**config.mk**
```make
export PLATFORM = ihp-sg13g2
export DESIGN_NAME = line_scorer
export DESIGN_NICKNAME = d
export VERILOG_FILES = /design/src/rtl/bet_pkg.sv /design/src/rtl/line_scorer.sv
export SDC_FILE = /design/constraint.sdc
export NUM_CORES = 1
export LEC_CHECK = 0
export ABC_AREA = 1
export BUFFER_PORTS_ARGS = -buffer_cell sg13g2_buf_2
export CAP_MARGIN = 0
export CORE_AREA = 20 20 114 117
export DETAILED_ROUTE_END_ITERATION = 6
export DIE_AREA = 0 0 134 137
export PLACE_DENSITY = 0.5
export SETUP_SLACK_MARGIN = 0.02
export SLEW_MARGIN = 20
export SYNTH_ARGS = -nofsm -noshare
export SYNTH_HDL_FRONTEND = slang
export SYNTH_SLANG_ARGS = --single-unit
```
**constraint.sdc**
```tcl
create_clock -name vclk -period 0.9
set_input_delay 0.135 -clock vclk [all_inputs]
set_output_delay 0.135 -clock vclk [all_outputs]
set_load 0.01 [all_outputs]
```
**src/rtl/bet_pkg.sv**
```systemverilog
// Shared constants, FSM state encoding and bet-line payload for the bet checker.
package bet_pkg;

    localparam int unsigned NW        = 5;
    localparam int unsigned MAX_LINES = 6;
    localparam int unsigned CNT_W     = 3;
    localparam int unsigned HIT_W     = 3;

    typedef enum logic [2:0] {
        IDLE,
        COLLECT,
        ARMED,
        CHECK,
        DONE
    } state_t;

    typedef struct packed {
        logic [NW-1:0] n1;
        logic [NW-1:0] n2;
        logic [NW-1:0] n3;
        logic [NW-1:0] n4;
    } line_t;

    // A draw is usable only when all four numbers are non-zero and distinct.
    function automatic logic draw_ok(input line_t w);
        return (w.n1 != '0) && (w.n2 != '0) && (w.n3 != '0) && (w.n4 != '0) &&
               (w.n1 != w.n2) && (w.n1 != w.n3) && (w.n1 != w.n4) &&
               (w.n2 != w.n3) && (w.n2 != w.n4) && (w.n3 != w.n4);
    endfunction

endpackage

```
**src/rtl/line_scorer.sv**
```systemverilog
// Combinational hit count of one bet line against four winning numbers.
module line_scorer
    import bet_pkg::*;
(
    input  line_t            i_line,
    input  line_t            i_win,
    output logic [HIT_W-1:0] o_hits_c
);

    function automatic logic is_hit(input logic [NW-1:0] n, input line_t w);
        return (n == w.n1) || (n == w.n2) || (n == w.n3) || (n == w.n4);
    endfunction

    assign o_hits_c = HIT_W'(is_hit(i_line.n1, i_win)) + HIT_W'(is_hit(i_line.n2, i_win)) +
                      HIT_W'(is_hit(i_line.n3, i_win)) + HIT_W'(is_hit(i_line.n4, i_win));

endmodule

```
==> results_dict.tcl, run 1 <==
set metrics [dict create \
    outcome "complete, but fails checks" \
    violations "negative setup slack" \
    nets 301 \
    timing.setup.tns_ns -0.859 \
    p_sw_share_pct 44.0 \
    crit_path_frequent_cell "nand3_1" \
    io_pins 43 \
    p_comb_mw 0.690 \
    via_per_inst 4.92 \
    start_kind "primary input" \
    grt.total_usage_pct 4.45 \
    design.die.area_mm2 0.0184 \
    critPathKind "primary input to primary output" \
    via_count 1274 \
    synth_nets 233 \
    row_count 24 \
    synth_top_area_cell "xnor2_1" \
    seqPwrFrac_pct 0 \
    final_antenna_net_count 0 \
    netlist_instances 193 \
    first_pass_iters 4 \
    final_common_cell "xnor2_1" \
    drc 0 \
    critPathMaxFanout 5 \
    crit_arrival_ns 1.07 \
    worst_pin_slew_ns 0.151 \
    power_switching_mw 0.304 \
    finalCriticalPeriod_ns 1.20 \
    endpoint_kind "primary output" \
    wl_per_cell_um 23.5 \
    die-width_um 134 \
    core_mm2 0.00849 \
    nClkBuffers 0 \
    clock.fmax_mhz 833 \
    fin_ws_ns -0.301 \
    initial_core_util_pct 25.2 \
    p_leak_nw 350 \
    synth_top_area_share_pct 31.8 \
    p_int_mw 0.386 \
    period_share_pct 133 \
    power.density_mw_per_mm2 211 \
    drtIter0Drc 39 \
    yosysWarningCount 0 \
    grt_max_degree 6 \
    nFlopsAndLatches 0 \
    slew_viol_final 0 \
    post-route-util_pct 38.6 \
    powerSeq_mw 0 \
    ys_seq_area_share_pct 0 \
    drv_fanout 0 \
    drive_above_1_share_pct 39.8 \
    rsz0062_at_grt "yes" \
    grt_pass1_wl_mm 9.21 \
    synth_area_mm2 0.00214 \
    layout_common_cells "xnor2_1 (47), xor2_1 (23), nand2_2 (23), buf_1 (18)" \
    antennaDiodeCount 0 \
    holdWs_ns 0.759 \
    maxPowerGroup "combinational logic" \
    die_h_um 137 \
    ir_drop_v 0.00250 \
    tapCellCount 0 \
    crit_family "simple AND/OR/NAND/NOR gates" \
    drt_wl_total_mm 6.10 \
    avgSynthCellArea_um2 11.1 \
    slowest_delay_ns 0.16 \
    cp_data_required_time_ns 0.76 \
    yosys.cell_types.count 24 \
    drv_cap 0 \
    grt_pass1_vias 1368 \
    power_mw 0.690 \
    area_growth_pct 53.0 \
    finalHoldViolations 0 \
    crit_buf_inv 2 \
    crit_chain "buf_4, xor2_1, nor2_1, nor2b_1, nor2_2, nand3_1, nand3_1, nand3_1, nand2_1, nand2_2, buf_2" \
    power_frac_comb_pct 100.0 \
    io_buffer_count 43 \
    synth.area.top_cells "xnor2_1 (32%), xor2_1 (16%), nand2_1 (8.8%)" \
    regArea_um2 0 \
    slew_headroom_pct 94.0 \
    place_ws_ns -0.364 \
    crit_slowest_cell "nand3_1" \
    finalSetupViolCount 3 \
    grt-ovfl-total 0 \
    hp-class "primary input to primary output" \
    place_congestion 0.507 \
    post-dp-hpwl_mm 5.32 \
    antenna_found_initial 0 \
]
[cell type report]
cell class         instances  area [µm²]
fillers                  575        5210
multi-input cells        180        2120
repair buffers            66        1060
inverters                 13        96.2
[cell families after synthesis]
family | share of synthesized area, %
xor+xnor | 47.4
compound gates | 4.06
simple gates | 44.6
buf+inv | 3.90
[through the flow]
step | instance area (µm²) | instances
final | 3280 | 259
after detailed placement | 2700 | 257
after floorplan | 2150 | 193
after global placement | 2700 | 257
after global routing | 3280 | 259
after CTS | 3090 | 259
[power groups by stage]
stage	clock (mW)	sequential (mW)	combinational, mW
after floorplan	0	0	0.340
after global placement	0	0	0.572
after detailed placement	0	0	0.573
after CTS	0	0	0.654
after global routing	0	0	0.747
[routing by layer]
| metal | global-route usage [%] | vias up | wire, µm |
|---|---|---|---|
| Metal1 | - | 747 | - |
| Metal2 | 11.7 | 523 | 3640 |
| Metal3 | 6.63 | 4 | 2450 |
| Metal4 | 0 | 0 | 13 |
| Metal5 | 0 | - | 0 |
[path summary, 6_finish.rpt]
| check | slack [ns] | cells past startpoint | endpoint | start |
|---|---|---|---|---|
| worst max-delay path | -0.30 | 11 | o_hits_c[1] | i_line[9] |
| worst min-delay path | 0.76 | 7 | o_hits_c[2] | i_win[3] |
[synthesized netlist by cell type]
master,n
inv_2,4
nor2b_1,6
nand3_1,16
a21oi_2,1
nand2_2,12
nand3b_1,1
nand2b_1,2
a221oi_1,1
xnor2_1,47
nor4_1,2
nor3_2,3
nand2_1,26
nor2_1,12
a22oi_1,2
o21ai_1,3
and2_1,3
nand2b_2,2
nand4_1,3
inv_4,1
xor2_1,23
a21oi_1,1
nor2_2,10
inv_1,8
nor2b_2,4
[timing repair]
action	CTS	global route
pin swaps	50	29
setup buffers	2	0
setup endpoints to repair	3	3
resized for setup	60	19
hold buffers	0	0
[tightest hold or removal path: stages]
cell and delay [ns]:
buf_8 0.06, xnor2_1 0.06, nand4_1 0.05, nand3_1 0.11, nand3_1 0.09, nor2_1 0.04
buf_2 0.08
Note: power is estimated with default switching activity, not from simulation.
==> inputs of run 2 (changes only) <==
--- a/config.mk
+++ b/config.mk
@@ -11,8 +11,7 @@
 export CORE_AREA = 20 20 114 117
 export DETAILED_ROUTE_END_ITERATION = 6
 export DIE_AREA = 0 0 134 137
-export PLACE_DENSITY = 0.5
-export SETUP_SLACK_MARGIN = 0.02
+export PLACE_DENSITY = 0.48
 export SLEW_MARGIN = 20
 export SYNTH_ARGS = -nofsm -noshare
 export SYNTH_HDL_FRONTEND = slang
==> constraint.sdc (replaced) <==
create_clock -name vclk -period 1.4
set_input_delay 0.21 -clock vclk [all_inputs]
set_output_delay 0.21 -clock vclk [all_outputs]
set_load 0.01 [all_outputs]
==> results_dict.tcl, run 2 (synthesis results as in run 1) <==
set metrics [dict create \
    seqPwrFrac_pct 0 \
    slew_viol_final 0 \
    wl_metal4_um 117 \
    nFlopsAndLatches 0 \
    powerSeq_mw 0 \
    timing.setup.tns_ns 0 \
    cp_data_required_time_ns 1.19 \
    row_count 24 \
    drv_fanout 0 \
    post-route-util_pct 38.6 \
    start_kind "primary input" \
    post-dp-hpwl_mm 5.20 \
    holdPathStages 7 \
    crit_arrival_ns 1.16 \
    area_growth_pct 52.8 \
    core_mm2 0.00849 \
    period_share_pct 98.1 \
    final_antenna_net_count 0 \
    antennaDiodeCount 0 \
    via_count 1264 \
    critPathKind "primary input to primary output" \
    finalSetupViolCount 0 \
    p_comb_mw 0.452 \
    metal2Wirelength_mm 3.45 \
    p_sw_share_pct 43.2 \
    place_congestion 0.520 \
    design.die.area_mm2 0.0184 \
    drv_cap 0 \
    finalCriticalPeriod_ns 1.37 \
    cts_hold_buf 0 \
    die-width_um 134 \
    maxPowerGroup "combinational logic" \
    wl_metal3_mm 2.54 \
    layout_common_cells "xnor2_1 (47), xor2_1 (23), nand2_2 (23), nand3_1 (16)" \
    min_to "o_hits_c[2]" \
    grt_max_degree 7 \
    grt_pass1_vias 1317 \
    drive_above_1_share_pct 42.5 \
    drt_wl_total_mm 6.11 \
    io_buffer_count 43 \
    endpoint_kind "primary output" \
    place_ws_ns -0.0196 \
    critPathMaxFanout 4 \
    via_per_inst 5.27 \
    nClkBuffers 0 \
    min_from "i_win[2]" \
    postPlaceCellArea_mm2 0.00254 \
    wl_per_cell_um 25.5 \
    power.density_mw_per_mm2 138 \
    outcome "finished clean" \
    regArea_um2 0 \
    grt-ovfl-total 0 \
    slew_headroom_pct 93.5 \
    initial_core_util_pct 25.2 \
    fin_ws_ns 0.0261 \
    nFillCells 559 \
    power_switching_mw 0.195 \
    die_h_um 137 \
    p_int_mw 0.256 \
    ir_drop_v 0.00138 \
    p_leak_nw 356 \
    grt_pass1_wl_mm 8.72 \
    nets 282 \
    drtIter0Drc 35 \
    final_common_cell "xnor2_1" \
    io_pins 43 \
    worst_pin_slew_ns 0.163 \
    first_pass_iters 4 \
    drc 0 \
    grt.total_usage_pct 4.21 \
    clock.fmax_mhz 728 \
    antenna_found_initial 0 \
    design_area_mm2 0.00327 \
    power_mw 0.452 \
    power_frac_comb_pct 99.9 \
    hp-class "primary input to primary output" \
    tapCellCount 0 \
    rsz0062_at_grt "yes" \
    finalHoldViolations 0 \
]
run 2: cell count changes in the layout (fill, tap and decap cells not counted), moves of 4 or more:
cell / before / now
buf_1: 18 / 4
buf_2: 16 / 9
buf_16: 6 / 10
nor2b_1: 6 / 2
nor2b_2: 4 / 8
run 2: worst max path at each step:
stage | startpoint | end | slack (ns) | cells after the start
floorplan | i_line[2] | o_hits_c[0] | 0.31 | 9
global placement | i_win[14] | o_hits_c[1] | -0.002 | 11
detailed placement | i_win[14] | o_hits_c[2] | -0.02 | 10
CTS | i_win[15] | o_hits_c[0] | 0.001 | 12
global route | i_win[1] | o_hits_c[1] | -0.05 | 15
finish | i_win[1] | o_hits_c[1] | 0.03 | 15
run 2: critical path, stage by stage:
cell	delay, ns
buf_4	0.08
inv_2	0.04
nand2_2	0.04
nand2_1	0.05
nor2_2	0.05
nor2b_2	0.09
inv_2	0.03
nand2_2	0.05
nor2_2	0.08
nand2_2	0.08
nand3_1	0.06
nand3_1	0.11
nand2_1	0.06
nand2_1	0.05
buf_2	0.09
run 2: cell type report:
type                            instances  area [µm²]  area share (%)
Multi-Input combinational cell        180        2140            65.4
Timing Repair Buffer                   47        1040            31.7
Inverter                               13        92.5            2.83
run 2: timing repair:
action / in CTS / in global routing
endpoints found under the setup margin: 3 / 3
pin swaps: 8 / 68
gates resized for setup: 3 / 88
setup buffers: 0 / 3
run 2: routing by layer:
metal | share of wire [%] | track usage [%] | vias to the layer above
Metal1 | - | - | 707
Metal5 | 0 | 0 | -
Metal4 | 1.9 | 0 | 0
Metal2 | 56 | 10.5 | 539
Metal3 | 42 | 6.71 | 18
run 2: power groups by stage:
stage                     clock (mW)  sequential, mW  combinational [mW]
after detailed placement           0               0               0.352
after CTS                          0               0               0.355
after floorplan                    0               0               0.218
after global placement             0               0               0.351
after global routing               0               0               0.487
run 2: stage by stage:
stage               hold slack, ns  instances
global placement             0.900        237
finish                       0.911        240
floorplan                    0.688        193
detailed placement           0.901        237
global route                 0.965        240
CTS                          0.903        237
==> inputs of run 3 (changes only) <==
--- a/config.mk
+++ b/config.mk
@@ -6,12 +6,14 @@
 export NUM_CORES = 1
 export LEC_CHECK = 0
 export ABC_AREA = 1
-export BUFFER_PORTS_ARGS = -buffer_cell sg13g2_buf_2
 export CAP_MARGIN = 0
-export CORE_AREA = 20 20 114 117
+export CELL_PAD_IN_SITES_DETAIL_PLACEMENT = 0
+export CELL_PAD_IN_SITES_GLOBAL_PLACEMENT = 1
+export CORE_AREA = 20 20 88 91
 export DETAILED_ROUTE_END_ITERATION = 6
-export DIE_AREA = 0 0 134 137
-export PLACE_DENSITY = 0.48
+export DIE_AREA = 0 0 108 111
+export DONT_BUFFER_PORTS = 1
+export PLACE_DENSITY = 0.86
 export SLEW_MARGIN = 20
 export SYNTH_ARGS = -nofsm -noshare
 export SYNTH_HDL_FRONTEND = slang
==> results_dict.tcl, run 3 (synthesis results as in run 1) <==
set metrics [dict create \
    grt-ovfl-total 0 \
    core_mm2 0.00460 \
    final_antenna_net_count 0 \
    power.density_mw_per_mm2 118 \
    powerSeq_mw 0 \
    layout_common_cells "xnor2_1 (47), nand2_1 (26), xor2_1 (23), nand3_1 (16)" \
    outcome "finished clean" \
    power_switching_mw 0.120 \
    crit_buf_inv 0 \
    hp-class "primary input to primary output" \
    crit_slowest_cell "nor4_1" \
    finalSetupViolCount 0 \
    nClkBuffers 0 \
    slowest_delay_ns 0.26 \
    post-dp-hpwl_mm 4.95 \
    postCtsResizedCells 0 \
    worst_pin_slew_ns 0.245 \
    place_ws_ns 0.121 \
    wl_per_cell_um 27.6 \
    crit_family "simple AND/OR/NAND/NOR gates" \
    slew_viol_final 0 \
    first_pass_iters 4 \
    clock.fmax_mhz 776 \
    antennaDiodeCount 0 \
    crit_arrival_ns 1.08 \
    row_count 18 \
    io_pins 43 \
    grt_max_degree 7 \
    rsz0062_at_grt "no" \
    grtUsagemetal4_pct 0 \
    die_h_um 111 \
    die-width_um 108 \
    finalHoldViolations 0 \
    cp_data_required_time_ns 1.19 \
    timing.setup.tns_ns 0 \
    nFlopsAndLatches 0 \
    p_sw_share_pct 47.5 \
    place_congestion 0.545 \
    via_count 1165 \
    regArea_um2 0 \
    grt_pass1_vias 1140 \
    design.die.area_mm2 0.0120 \
    p_int_mw 0.133 \
    slew_headroom_pct 90.2 \
    grt_pass1_wl_mm 8.21 \
    via_per_inst 6.04 \
    seqPwrFrac_pct 0 \
    drtIter0Drc 60 \
    critPathKind "primary input to primary output" \
    use_metal3_pct 8.46 \
    finalCriticalPeriod_ns 1.29 \
    critPathMaxFanout 4 \
    p_leak_nw 159 \
    cts_hold_buf 0 \
    drv_cap 0 \
    grtUsagemetal2_pct 17.4 \
    ir_drop_v 0.00113 \
    period_share_pct 92.1 \
    io_buffer_count 0 \
    antenna_found_initial 0 \
    drv_fanout 0 \
    area_growth_pct 0.000187 \
    fin_ws_ns 0.111 \
    maxPowerGroup "combinational logic" \
    initial_core_util_pct 46.5 \
    crit_chain "xor2_1, nor4_1, a21oi_1, nand3_1, nand3_1, nand2_1, nand2_1" \
    nFillCells 309 \
    postCtsSetupBuffers 0 \
    grt_busiest_layer "Metal2" \
    power_frac_comb_pct 99.9 \
    grt.total_usage_pct 6.12 \
    drc 0 \
    start_kind "primary input" \
    p_comb_mw 0.253 \
    drt_wl_total_mm 5.33 \
    final_common_cell "xnor2_1" \
    endpoint_kind "primary output" \
    nets 235 \
    drive_above_1_share_pct 19.2 \
    tapCellCount 0 \
]
-- run 3: cell types whose count changed in the layout (fill, tap and decap cells not counted), sizes merged --
cell and change:
buf -47
-- run 3: layout make-up --
cell class	count	area, µm²	share of cell area, %
Multi-Input combinational cell	180	2060	96.1
Inverter	13	83.5	3.89
-- run 3: tightest hold or removal path: cells and delay by family --
family | cells | cell delay [ns]
XOR/XNOR | 2 | 0.19
AO/OA/AOI/OAI | 1 | 0.06
AND/OR/NAND/NOR | 1 | 0.09
-- run 3: metal layers --
metal | part of all wire [%] | wire length, µm
Metal2 | 56 | 3000
Metal3 | 41 | 2200
Metal4 | 2.3 | 125
Metal5 | 0 | 0
-- run 3: final timing paths --
path  startpoint          end  slack [ns]  depth (start not counted)
max   i_line[11]  o_hits_c[1]        0.11                          7
min    i_win[17]  o_hits_c[0]        0.76                          4
-- run 3: power by group through the flow --
stage | sequential (mW) | combinational [mW] | clock, mW
floorplan | 0 | 0.218 | 0
global route | 0 | 0.278 | 0
CTS | 0 | 0.253 | 0
detailed placement | 0 | 0.252 | 0
global placement | 0 | 0.243 | 0
-- run 3: through the flow --
stage	power, mW	std cells	hold slack [ns]	util, %	area (µm²)
after floorplan	0.218	193	0.688	-	2140
after global placement	0.243	193	0.755	46.5	2140
after detailed placement	0.252	193	0.764	46.5	2140
after CTS	0.253	193	0.765	46.5	2140
after global routing	0.278	193	0.805	46.5	2140
final	0.253	193	0.760	46.5	2140
